**src/rtl/pid_pkg.sv**
```systemverilog
`default_nettype none
// +------------------------------------------------------------------+
// | pid_pkg : shared types, register indices and saturation helper   |
// | Revision: 1.0                                                    |
// +------------------------------------------------------------------+
package pid_pkg;

  typedef enum logic [2:0] {
    S_IDLE = 3'd0,
    S_ERR  = 3'd1,
    S_P    = 3'd2,
    S_I    = 3'd3,
    S_D    = 3'd4,
    S_OUT  = 3'd5
  } state_t;

  localparam logic [1:0] REG_KP   = 2'd0;
  localparam logic [1:0] REG_KI   = 2'd1;
  localparam logic [1:0] REG_KD   = 2'd2;
  localparam logic [1:0] REG_ILIM = 2'd3;

  localparam logic [1:0] SAT_NONE = 2'b00;
  localparam logic [1:0] SAT_HI   = 2'b01;
  localparam logic [1:0] SAT_LO   = 2'b10;

  // Classifies v against the signed range of a w-bit word.
  function automatic logic [1:0] sat(input logic signed [63:0] v, input int w);
    logic signed [63:0] hi;
    logic signed [63:0] lo;
    hi = (64'sd1 <<< (w - 1)) - 64'sd1;
    lo = -hi - 64'sd1;
    if (v > hi) return SAT_HI;
    if (v < lo) return SAT_LO;
    return SAT_NONE;
  endfunction

endpackage
`default_nettype wire

```
**src/rtl/pid_sat.sv**
```systemverilog
`default_nettype none
// +------------------------------------------------------------------+
// | pid_sat : arithmetic right shift and saturation to D_WIDTH        |
// | Revision: 1.0                                                    |
// +------------------------------------------------------------------+
module pid_sat
  import pid_pkg::*;
#(
  parameter int IN_W      = 40,
  parameter int D_WIDTH   = 18,
  parameter int FRAC_BITS = 12
) (
  input  logic signed [IN_W-1:0]    acc_i,
  output logic signed [D_WIDTH-1:0] sat_o
);

  localparam logic signed [D_WIDTH-1:0] MAX_V = {1'b0, {(D_WIDTH-1){1'b1}}};
  localparam logic signed [D_WIDTH-1:0] MIN_V = {1'b1, {(D_WIDTH-1){1'b0}}};

  logic signed [IN_W-1:0] w_sh;
  logic [1:0]             w_dir;

  assign w_sh  = acc_i >>> FRAC_BITS;
  assign w_dir = sat(64'(w_sh), D_WIDTH);

  always_comb begin
    case (w_dir)
      SAT_HI:  sat_o = MAX_V;
      SAT_LO:  sat_o = MIN_V;
      default: sat_o = w_sh[D_WIDTH-1:0];
    endcase
  end

endmodule
`default_nettype wire

```
**src/rtl/pid_multi.sv**
```systemverilog
`default_nettype none
// +------------------------------------------------------------------+
// | pid_multi : time-multiplexed N_CH-channel PID, one shared multiply|
// | Revision: 1.0                                                    |
// +------------------------------------------------------------------+
module pid_multi
  import pid_pkg::*;
#(
  parameter int D_WIDTH   = 18,
  parameter int N_CH      = 4,
  parameter int FRAC_BITS = 12
) (
  input  logic                      clock,
  input  logic                      reset,
  input  logic                      write_enable,
  input  logic                      iterate_enable,
  input  logic [D_WIDTH-1:0]        reg_addr,
  input  logic signed [D_WIDTH-1:0] reg_data,
  input  logic [N_CH*D_WIDTH-1:0]   target,
  input  logic [N_CH*D_WIDTH-1:0]   measurement,
  output logic [N_CH*D_WIDTH-1:0]   out_clocked,
  output logic                      busy,
  output logic                      done
);

  localparam int CHW    = (N_CH > 1) ? $clog2(N_CH) : 1;
  localparam int ACC_W  = 2*D_WIDTH + 4;
  localparam int PROD_W = 2*D_WIDTH + 2;
  localparam logic [CHW-1:0]       LAST_CH  = CHW'(N_CH - 1);
  localparam logic [D_WIDTH-3:0]   NCH_ADDR = (D_WIDTH-2)'(N_CH);

  state_t                    state_q;
  logic [CHW-1:0]            ch_q;
  logic                      busy_q;
  logic                      done_q;

  logic signed [D_WIDTH-1:0] kp_q    [N_CH];
  logic signed [D_WIDTH-1:0] ki_q    [N_CH];
  logic signed [D_WIDTH-1:0] kd_q    [N_CH];
  logic signed [D_WIDTH-1:0] ilim_q  [N_CH];
  logic signed [D_WIDTH-1:0] integ_q [N_CH];
  logic signed [D_WIDTH:0]   eprev_q [N_CH];
  logic signed [D_WIDTH-1:0] out_q   [N_CH];

  logic signed [D_WIDTH-1:0] kps_q;
  logic signed [D_WIDTH-1:0] kis_q;
  logic signed [D_WIDTH-1:0] kds_q;
  logic signed [D_WIDTH:0]   e_q;
  logic signed [D_WIDTH-1:0] integn_q;
  logic signed [D_WIDTH+1:0] deriv_q;
  logic signed [ACC_W-1:0]   acc_q;

  logic signed [D_WIDTH:0]   e_d;
  logic signed [D_WIDTH-1:0] integn_d;
  logic signed [D_WIDTH+1:0] deriv_d;
  logic signed [ACC_W-1:0]   acc_d;

  logic signed [D_WIDTH-1:0] w_tgt  [N_CH];
  logic signed [D_WIDTH-1:0] w_meas [N_CH];
  logic signed [D_WIDTH-1:0] w_t;
  logic signed [D_WIDTH-1:0] w_m;
  logic signed [D_WIDTH-1:0] w_ilim;
  logic signed [D_WIDTH-1:0] w_integ;
  logic signed [D_WIDTH:0]   w_eprev;
  logic signed [D_WIDTH+1:0] w_isum;
  logic signed [D_WIDTH+1:0] w_ilim_ext;
  logic signed [D_WIDTH-1:0] w_mul_a;
  logic signed [D_WIDTH+1:0] w_mul_b;
  logic signed [PROD_W-1:0]  w_prod;
  logic signed [D_WIDTH-1:0] w_u;
  logic                      w_wr_ok;
  logic [CHW-1:0]            w_wr_ch;

  for (genvar g = 0; g < N_CH; g++) begin : g_ch
    assign w_tgt[g]  = target[g*D_WIDTH +: D_WIDTH];
    assign w_meas[g] = measurement[g*D_WIDTH +: D_WIDTH];
    assign out_clocked[g*D_WIDTH +: D_WIDTH] = out_q[g];
  end

  assign busy = busy_q;
  assign done = done_q;

  // The whole upper address field is decoded so aliases of valid channels are rejected.
  assign w_wr_ok = (reg_addr[D_WIDTH-1:2] < NCH_ADDR);
  assign w_wr_ch = reg_addr[2 +: CHW];

  always_comb begin
    w_t        = w_tgt[ch_q];
    w_m        = w_meas[ch_q];
    w_integ    = integ_q[ch_q];
    w_eprev    = eprev_q[ch_q];
    w_ilim     = ilim_q[ch_q][D_WIDTH-1] ? '0 : ilim_q[ch_q];
    e_d        = {w_t[D_WIDTH-1], w_t} - {w_m[D_WIDTH-1], w_m};
    w_isum     = {{2{w_integ[D_WIDTH-1]}}, w_integ} + {e_d[D_WIDTH], e_d};
    w_ilim_ext = {2'b00, w_ilim};
    if (w_isum > w_ilim_ext)       integn_d = w_ilim;
    else if (w_isum < -w_ilim_ext) integn_d = -w_ilim;
    else                           integn_d = w_isum[D_WIDTH-1:0];
    deriv_d    = {e_d[D_WIDTH], e_d} - {w_eprev[D_WIDTH], w_eprev};
  end

  always_comb begin
    case (state_q)
      S_P: begin
        w_mul_a = kps_q;
        w_mul_b = {e_q[D_WIDTH], e_q};
      end
      S_I: begin
        w_mul_a = kis_q;
        w_mul_b = {{2{integn_q[D_WIDTH-1]}}, integn_q};
      end
      default: begin
        w_mul_a = kds_q;
        w_mul_b = deriv_q;
      end
    endcase
    w_prod = {{(D_WIDTH+2){w_mul_a[D_WIDTH-1]}}, w_mul_a}
           * {{D_WIDTH{w_mul_b[D_WIDTH+1]}}, w_mul_b};
    acc_d  = (state_q == S_P) ? {{2{w_prod[PROD_W-1]}}, w_prod}
                              : acc_q + {{2{w_prod[PROD_W-1]}}, w_prod};
  end

  pid_sat #(
    .IN_W      (ACC_W),
    .D_WIDTH   (D_WIDTH),
    .FRAC_BITS (FRAC_BITS)
  ) u_sat (
    .acc_i (acc_q),
    .sat_o (w_u)
  );

  always_ff @(posedge clock) begin
    if (!reset) begin
      state_q  <= S_IDLE;
      ch_q     <= '0;
      busy_q   <= 1'b0;
      done_q   <= 1'b0;
      kps_q    <= '0;
      kis_q    <= '0;
      kds_q    <= '0;
      e_q      <= '0;
      integn_q <= '0;
      deriv_q  <= '0;
      acc_q    <= '0;
      for (int k = 0; k < N_CH; k++) begin
        kp_q[k]    <= '0;
        ki_q[k]    <= '0;
        kd_q[k]    <= '0;
        ilim_q[k]  <= '0;
        integ_q[k] <= '0;
        eprev_q[k] <= '0;
        out_q[k]   <= '0;
      end
    end else begin
      done_q <= 1'b0;
      case (state_q)
        S_IDLE: begin
          if (iterate_enable) begin
            state_q <= S_ERR;
            ch_q    <= '0;
            busy_q  <= 1'b1;
          end
        end
        S_ERR: begin
          kps_q    <= kp_q[ch_q];
          kis_q    <= ki_q[ch_q];
          kds_q    <= kd_q[ch_q];
          e_q      <= e_d;
          integn_q <= integn_d;
          deriv_q  <= deriv_d;
          state_q  <= S_P;
        end
        S_P: begin
          acc_q   <= acc_d;
          state_q <= S_I;
        end
        S_I: begin
          acc_q   <= acc_d;
          state_q <= S_D;
        end
        S_D: begin
          acc_q   <= acc_d;
          state_q <= S_OUT;
        end
        S_OUT: begin
          out_q[ch_q]   <= w_u;
          integ_q[ch_q] <= integn_q;
          eprev_q[ch_q] <= e_q;
          if (ch_q == LAST_CH) begin
            state_q <= S_IDLE;
            busy_q  <= 1'b0;
            done_q  <= 1'b1;
          end else begin
            ch_q    <= ch_q + CHW'(1);
            state_q <= S_ERR;
          end
        end
        default: state_q <= S_IDLE;
      endcase

      if (!write_enable && w_wr_ok) begin
        case (reg_addr[1:0])
          REG_KP:  kp_q[w_wr_ch]   <= reg_data;
          REG_KI:  ki_q[w_wr_ch]   <= reg_data;
          REG_KD:  kd_q[w_wr_ch]   <= reg_data;
          default: ilim_q[w_wr_ch] <= reg_data;
        endcase
      end
    end
  end

endmodule
`default_nettype wire
```
**config.mk**
```make
export PLATFORM = ihp-sg13g2
export DESIGN_NAME = pid_multi
export DESIGN_NICKNAME = d
export VERILOG_FILES = /design/src/rtl/pid_pkg.sv /design/src/rtl/pid_sat.sv /design/src/rtl/pid_multi.sv
export SDC_FILE = /design/constraint.sdc
export NUM_CORES = 2
export LEC_CHECK = 0
export ABC_AREA = 1
export BUFFER_PORTS_ARGS = -buffer_cell sg13g2_buf_2
export CAP_MARGIN = 20
export CORE_AREA = 20 20 455 458
export DETAILED_ROUTE_END_ITERATION = 8
export DIE_AREA = 0 0 475 478
export PLACE_DENSITY_LB_ADDON = 0.1
export SYNTH_ARGS = -nofsm -noshare
export SYNTH_HDL_FRONTEND = slang
export SYNTH_SLANG_ARGS = --single-unit
export TNS_END_PERCENT = 30
```
**constraint.sdc**
```tcl
create_clock -name clock -period 12.4 [get_ports clock]
set_input_delay 0.62 -clock clock [delete_from_list [all_inputs] [get_ports clock]]
set_output_delay 0.62 -clock clock [all_outputs]
set_load 0.02 [all_outputs]
```
==> summary.txt <==
Timing
  – Fin Setup TNS: 0 ns
  – Slew @ Worst Pin: 0.798 ns
  – Period minus WS final: about 6.3 ns
  – Setup repair after global routing missed its margin: no
  – Clock skew: ~0.064 ns
  – Setup-failing EPs final: 0
  – Fmax: ~160 MHz
  – Period utilization: 51.1%
  – Final Max Slew Viols: 0
  – Max-fanout violation count: 1
  – Final hold viol count: 0
  – Slew HR: 68.2%

Global routing
  – Largest net degree at the start of global routing: 17
  – Initial antenna violation count: 0
  – First-pass GRT wire length: 341000 µm
  – Gr ovfl total: 0
  – Vias in the first global route: roughly 47000
  – Tot GR Track Use: 12.7%

Critical path
  – CP peak stage delay: 0.31 ns
  – CP max stage cell: buf_1
  – Top cell by count, worst path: nand2_2
  – Worst-path fanout max: 8
  – CP startpoint kind: flop
  – Required time worst endpoint: 12.67 ns
  – Setup CP Type: flop to flop
  – Worst endpoint data arrival time: 6.60 ns
  – CP endpoint kind: flop

Clock tree
  – CTS resizes: 0
  – Clock transition at the registers of the reported paths: 0.03 ns
  – CTS tree: built
  – CTS Buf Count: 101
  – Post-CTS setup buffers: 0
  – H-tree depth: 4
  – Root Driver: buf_16
  – CTS Sinks: 668
  – Clock buffer depth: 3
  – Hold buffers post-CTS: 0
  – Clock Latency Late Sink: a little under 0.4 ns

Synth
  – Main combinational cell family by area after synthesis: simple AND/OR/NAND/NOR gates
  – Yosys cell types: 38
  – Synth Instances: 7126
  – Sequential area share after synthesis: a little over a third
  – Synth top area share: 34.9%
  – Simple-gate portion of the synthesized area: 24.8%
  – Post-synth top area cell: dfrbpq_1
  – Post-Syn Area per Cell: 13.2 µm²
  – Mux cell area share after synthesis: less than 1%
  – Xor and xnor area share after synthesis: 12.4%
  – Post-Synthesis Cell Area: about 94000 µm²
  – Ys Warns: 1
  – Top cells by area, synth: dfrbpq_1, nand2_1, o21ai_1, xnor2_1, xor2_1
  – Compound-Gate Fraction of Synth Area: 18.2%
  – Yosys reg bits: 668

Layout
  – Core Util, Final: between 50% and 60%
  – Area Growth Syn to Fin: 10.5%
  – Share of cells above drive strength 1: under 10%
  – N_diodes: 0
  – Layout Nets: slightly above 8000

Pwr
  – Leakage: approximately 5.7 µW
  – VDD IR max: 7.17 mV
  – Pwr per Cell Area: 72.7 nW/µm²

Placed design
  – Final HPWL DP: 188000 µm
  – Routability cong.: 0.516
  – Port Buffers: 257

Drt
  – Via/cell ratio: ~6.0
  – Routed WL: approximately 230000 µm
  – Post-DR wirelength/cell: 28.1 µm
  – Drt first pass iters: 5
  – # DRC: 0
  – Initial DRC count: 2709
  – Vias post-DR: around 50000
  – Antenna Violating Nets Remaining: 0

Min path
  – Worst hold path class: flop to flop

Floorplan
  – Core footprint: about 190000 µm²
  – Row count: 115
  – Initial Utilization: 49.7%
  – # Taps: 0
  – Io pins: between 200 and 300
  – Die X: around 480 µm
  – Die ar.: 227000 µm²
  – Die Span Y: 478 µm

Outcome
  – Run status: finished, violations left
  – Violated checks: fanout limit

Flow run
  – Max_cap viols: 0
[routing by layer]
metal	routed length (µm)	track usage (%)	share of wire, %	vias to the layer above
Metal1	-	-	-	24900
Metal2	115000	30.4	50	22400
Metal3	101000	20.8	44	1351
Metal4	11600	0.530	5.1	22
Metal5	226	0	0.099	-
[cell usage after synthesis]
cell type / n
nor2b_2: 6
buf_8: 47
buf_1: 362
inv_4: 15
inv_8: 4
nand2_1: 1353
nand2b_1: 137
dfrbpq_1: 668
a22oi_1: 115
nor3_2: 2
nand3_1: 270
mux2_1: 19
buf_2: 35
a221oi_1: 83
nor2b_1: 173
inv_1: 478
nand2_2: 182
xor2_1: 359
nor2_2: 30
or2_1: 7
and3_1: 1
a21oi_2: 8
a21oi_1: 549
or2_2: 3
tiehi: 1
nand3b_1: 13
o21ai_1: 822
nor3_1: 31
and2_1: 121
nor4_1: 8
inv_2: 20
a21o_1: 165
buf_16: 27
nor2_1: 515
buf_4: 33
nand2b_2: 17
xnor2_1: 441
nand4_1: 6
[flip-flops by register name, summed over array words and instances, names as in the netlist, 18 cells and up, named ones only]
register  count
acc_q        40
deriv_q      20
e_q          19
eprev_q      76
ilim_q       72
integ_q      72
integn_q     18
kd_q         72
kds_q        18
ki_q         72
kis_q        18
kp_q         72
kps_q        18
out_q        72
[per-stage QoR]
step | setup slack, ns | cell area (µm²) | instances | hold slack [ns] | total power (µW)
2_1_floorplan | 7.59 | 98700 | 7793 | 0.266 | 5100
3_3_place_gp | 6.15 | 98600 | 8005 | 0.275 | 5480
3_5_place_dp | 6.08 | 98600 | 8005 | 0.280 | 5520
4_1_cts | 6.11 | 104000 | 8119 | 0.288 | 7530
5_1_grt | 5.27 | 104000 | 8119 | 0.262 | 7890
6_report | 6.07 | 104000 | 8119 | 0.285 | 7540
[cell families (layout without fill, tap and decap cells)]
kind of cell           count (synthesis)  count (layout)
multiplexers                          19              19
buffers and inverters               1021            1347
flip-flops                           668             668
AO/OA/AOI/OAI                       1742            1742
AND/OR/NAND/NOR                     2875            2875
other                                  1             668
XOR/XNOR                             800             800
[critical path: cells and delay by family, from the launching register on]
| kind | cells | cell delay, ns |
|---|---|---|
| buf+inv | 8 | 1.15 |
| flops | 1 | 0.27 |
| simple gates | 39 | 3.09 |
| xor+xnor | 7 | 1.26 |
| compound gates | 5 | 0.46 |
[placed cells by master (no fill, tap or decap), types with 4 or more instances in the layout]
cell type	synthesis	layout
nand2b_1	137	137
inv_1	478	478
buf_1	362	459
nor3_1	31	31
a22oi_1	115	115
mux2_1	19	19
nor2_1	515	515
xnor2_1	441	441
nor2b_1	173	173
nand2_2	182	182
inv_4	15	16
o21ai_1	822	822
a21o_1	165	165
nand4_1	6	6
nand2b_2	17	17
a21oi_2	8	8
nor2_2	30	30
tiehi	1	668
or2_1	7	7
nand3b_1	13	13
inv_8	4	4
inv_2	20	20
xor2_1	359	359
nor2b_2	6	6
buf_2	35	257
a221oi_1	83	83
dfrbpq_1	668	668
nand3_1	270	270
buf_16	27	113
and2_1	121	121
nand2_1	1353	1353
nor4_1	8	8
a21oi_1	549	549
[where the power goes]
group	switching (µW)	total (µW)	internal, µW
clock	685	2010	1320
combinational	1520	2410	889
sequential	67.6	3110	3040
[cell type report]
| cell class | instances | area [µm²] |
|---|---|---|
| clock buffer | 113 | 5130 |
| clock inverter | 1 | 10.9 |
| fill | 11000 | 85100 |
| inverter | 517 | 2980 |
| multi-input combinational | 5436 | 52400 |
| sequential | 668 | 32700 |
| tie | 668 | 4850 |
| timing repair buffer | 716 | 5660 |
[worst paths after layout]
check,endpoint,from,cells past startpoint,slack (ns)
setup / recovery,acc_q[39]$_SDFFE_PN0P_,state_q[1]$_SDFFE_PN0P_,59,6.07
setup reg to reg,acc_q[39]$_SDFFE_PN0P_,state_q[1]$_SDFFE_PN0P_,59,6.07
hold reg to reg,ki_q[3][11]$_DFFE_PP_,ki_q[3][11]$_DFFE_PP_,2,0.29
hold / removal,ki_q[3][11]$_DFFE_PP_,ki_q[3][11]$_DFFE_PP_,2,0.29
Note: power is estimated with default switching activity, not from simulation.
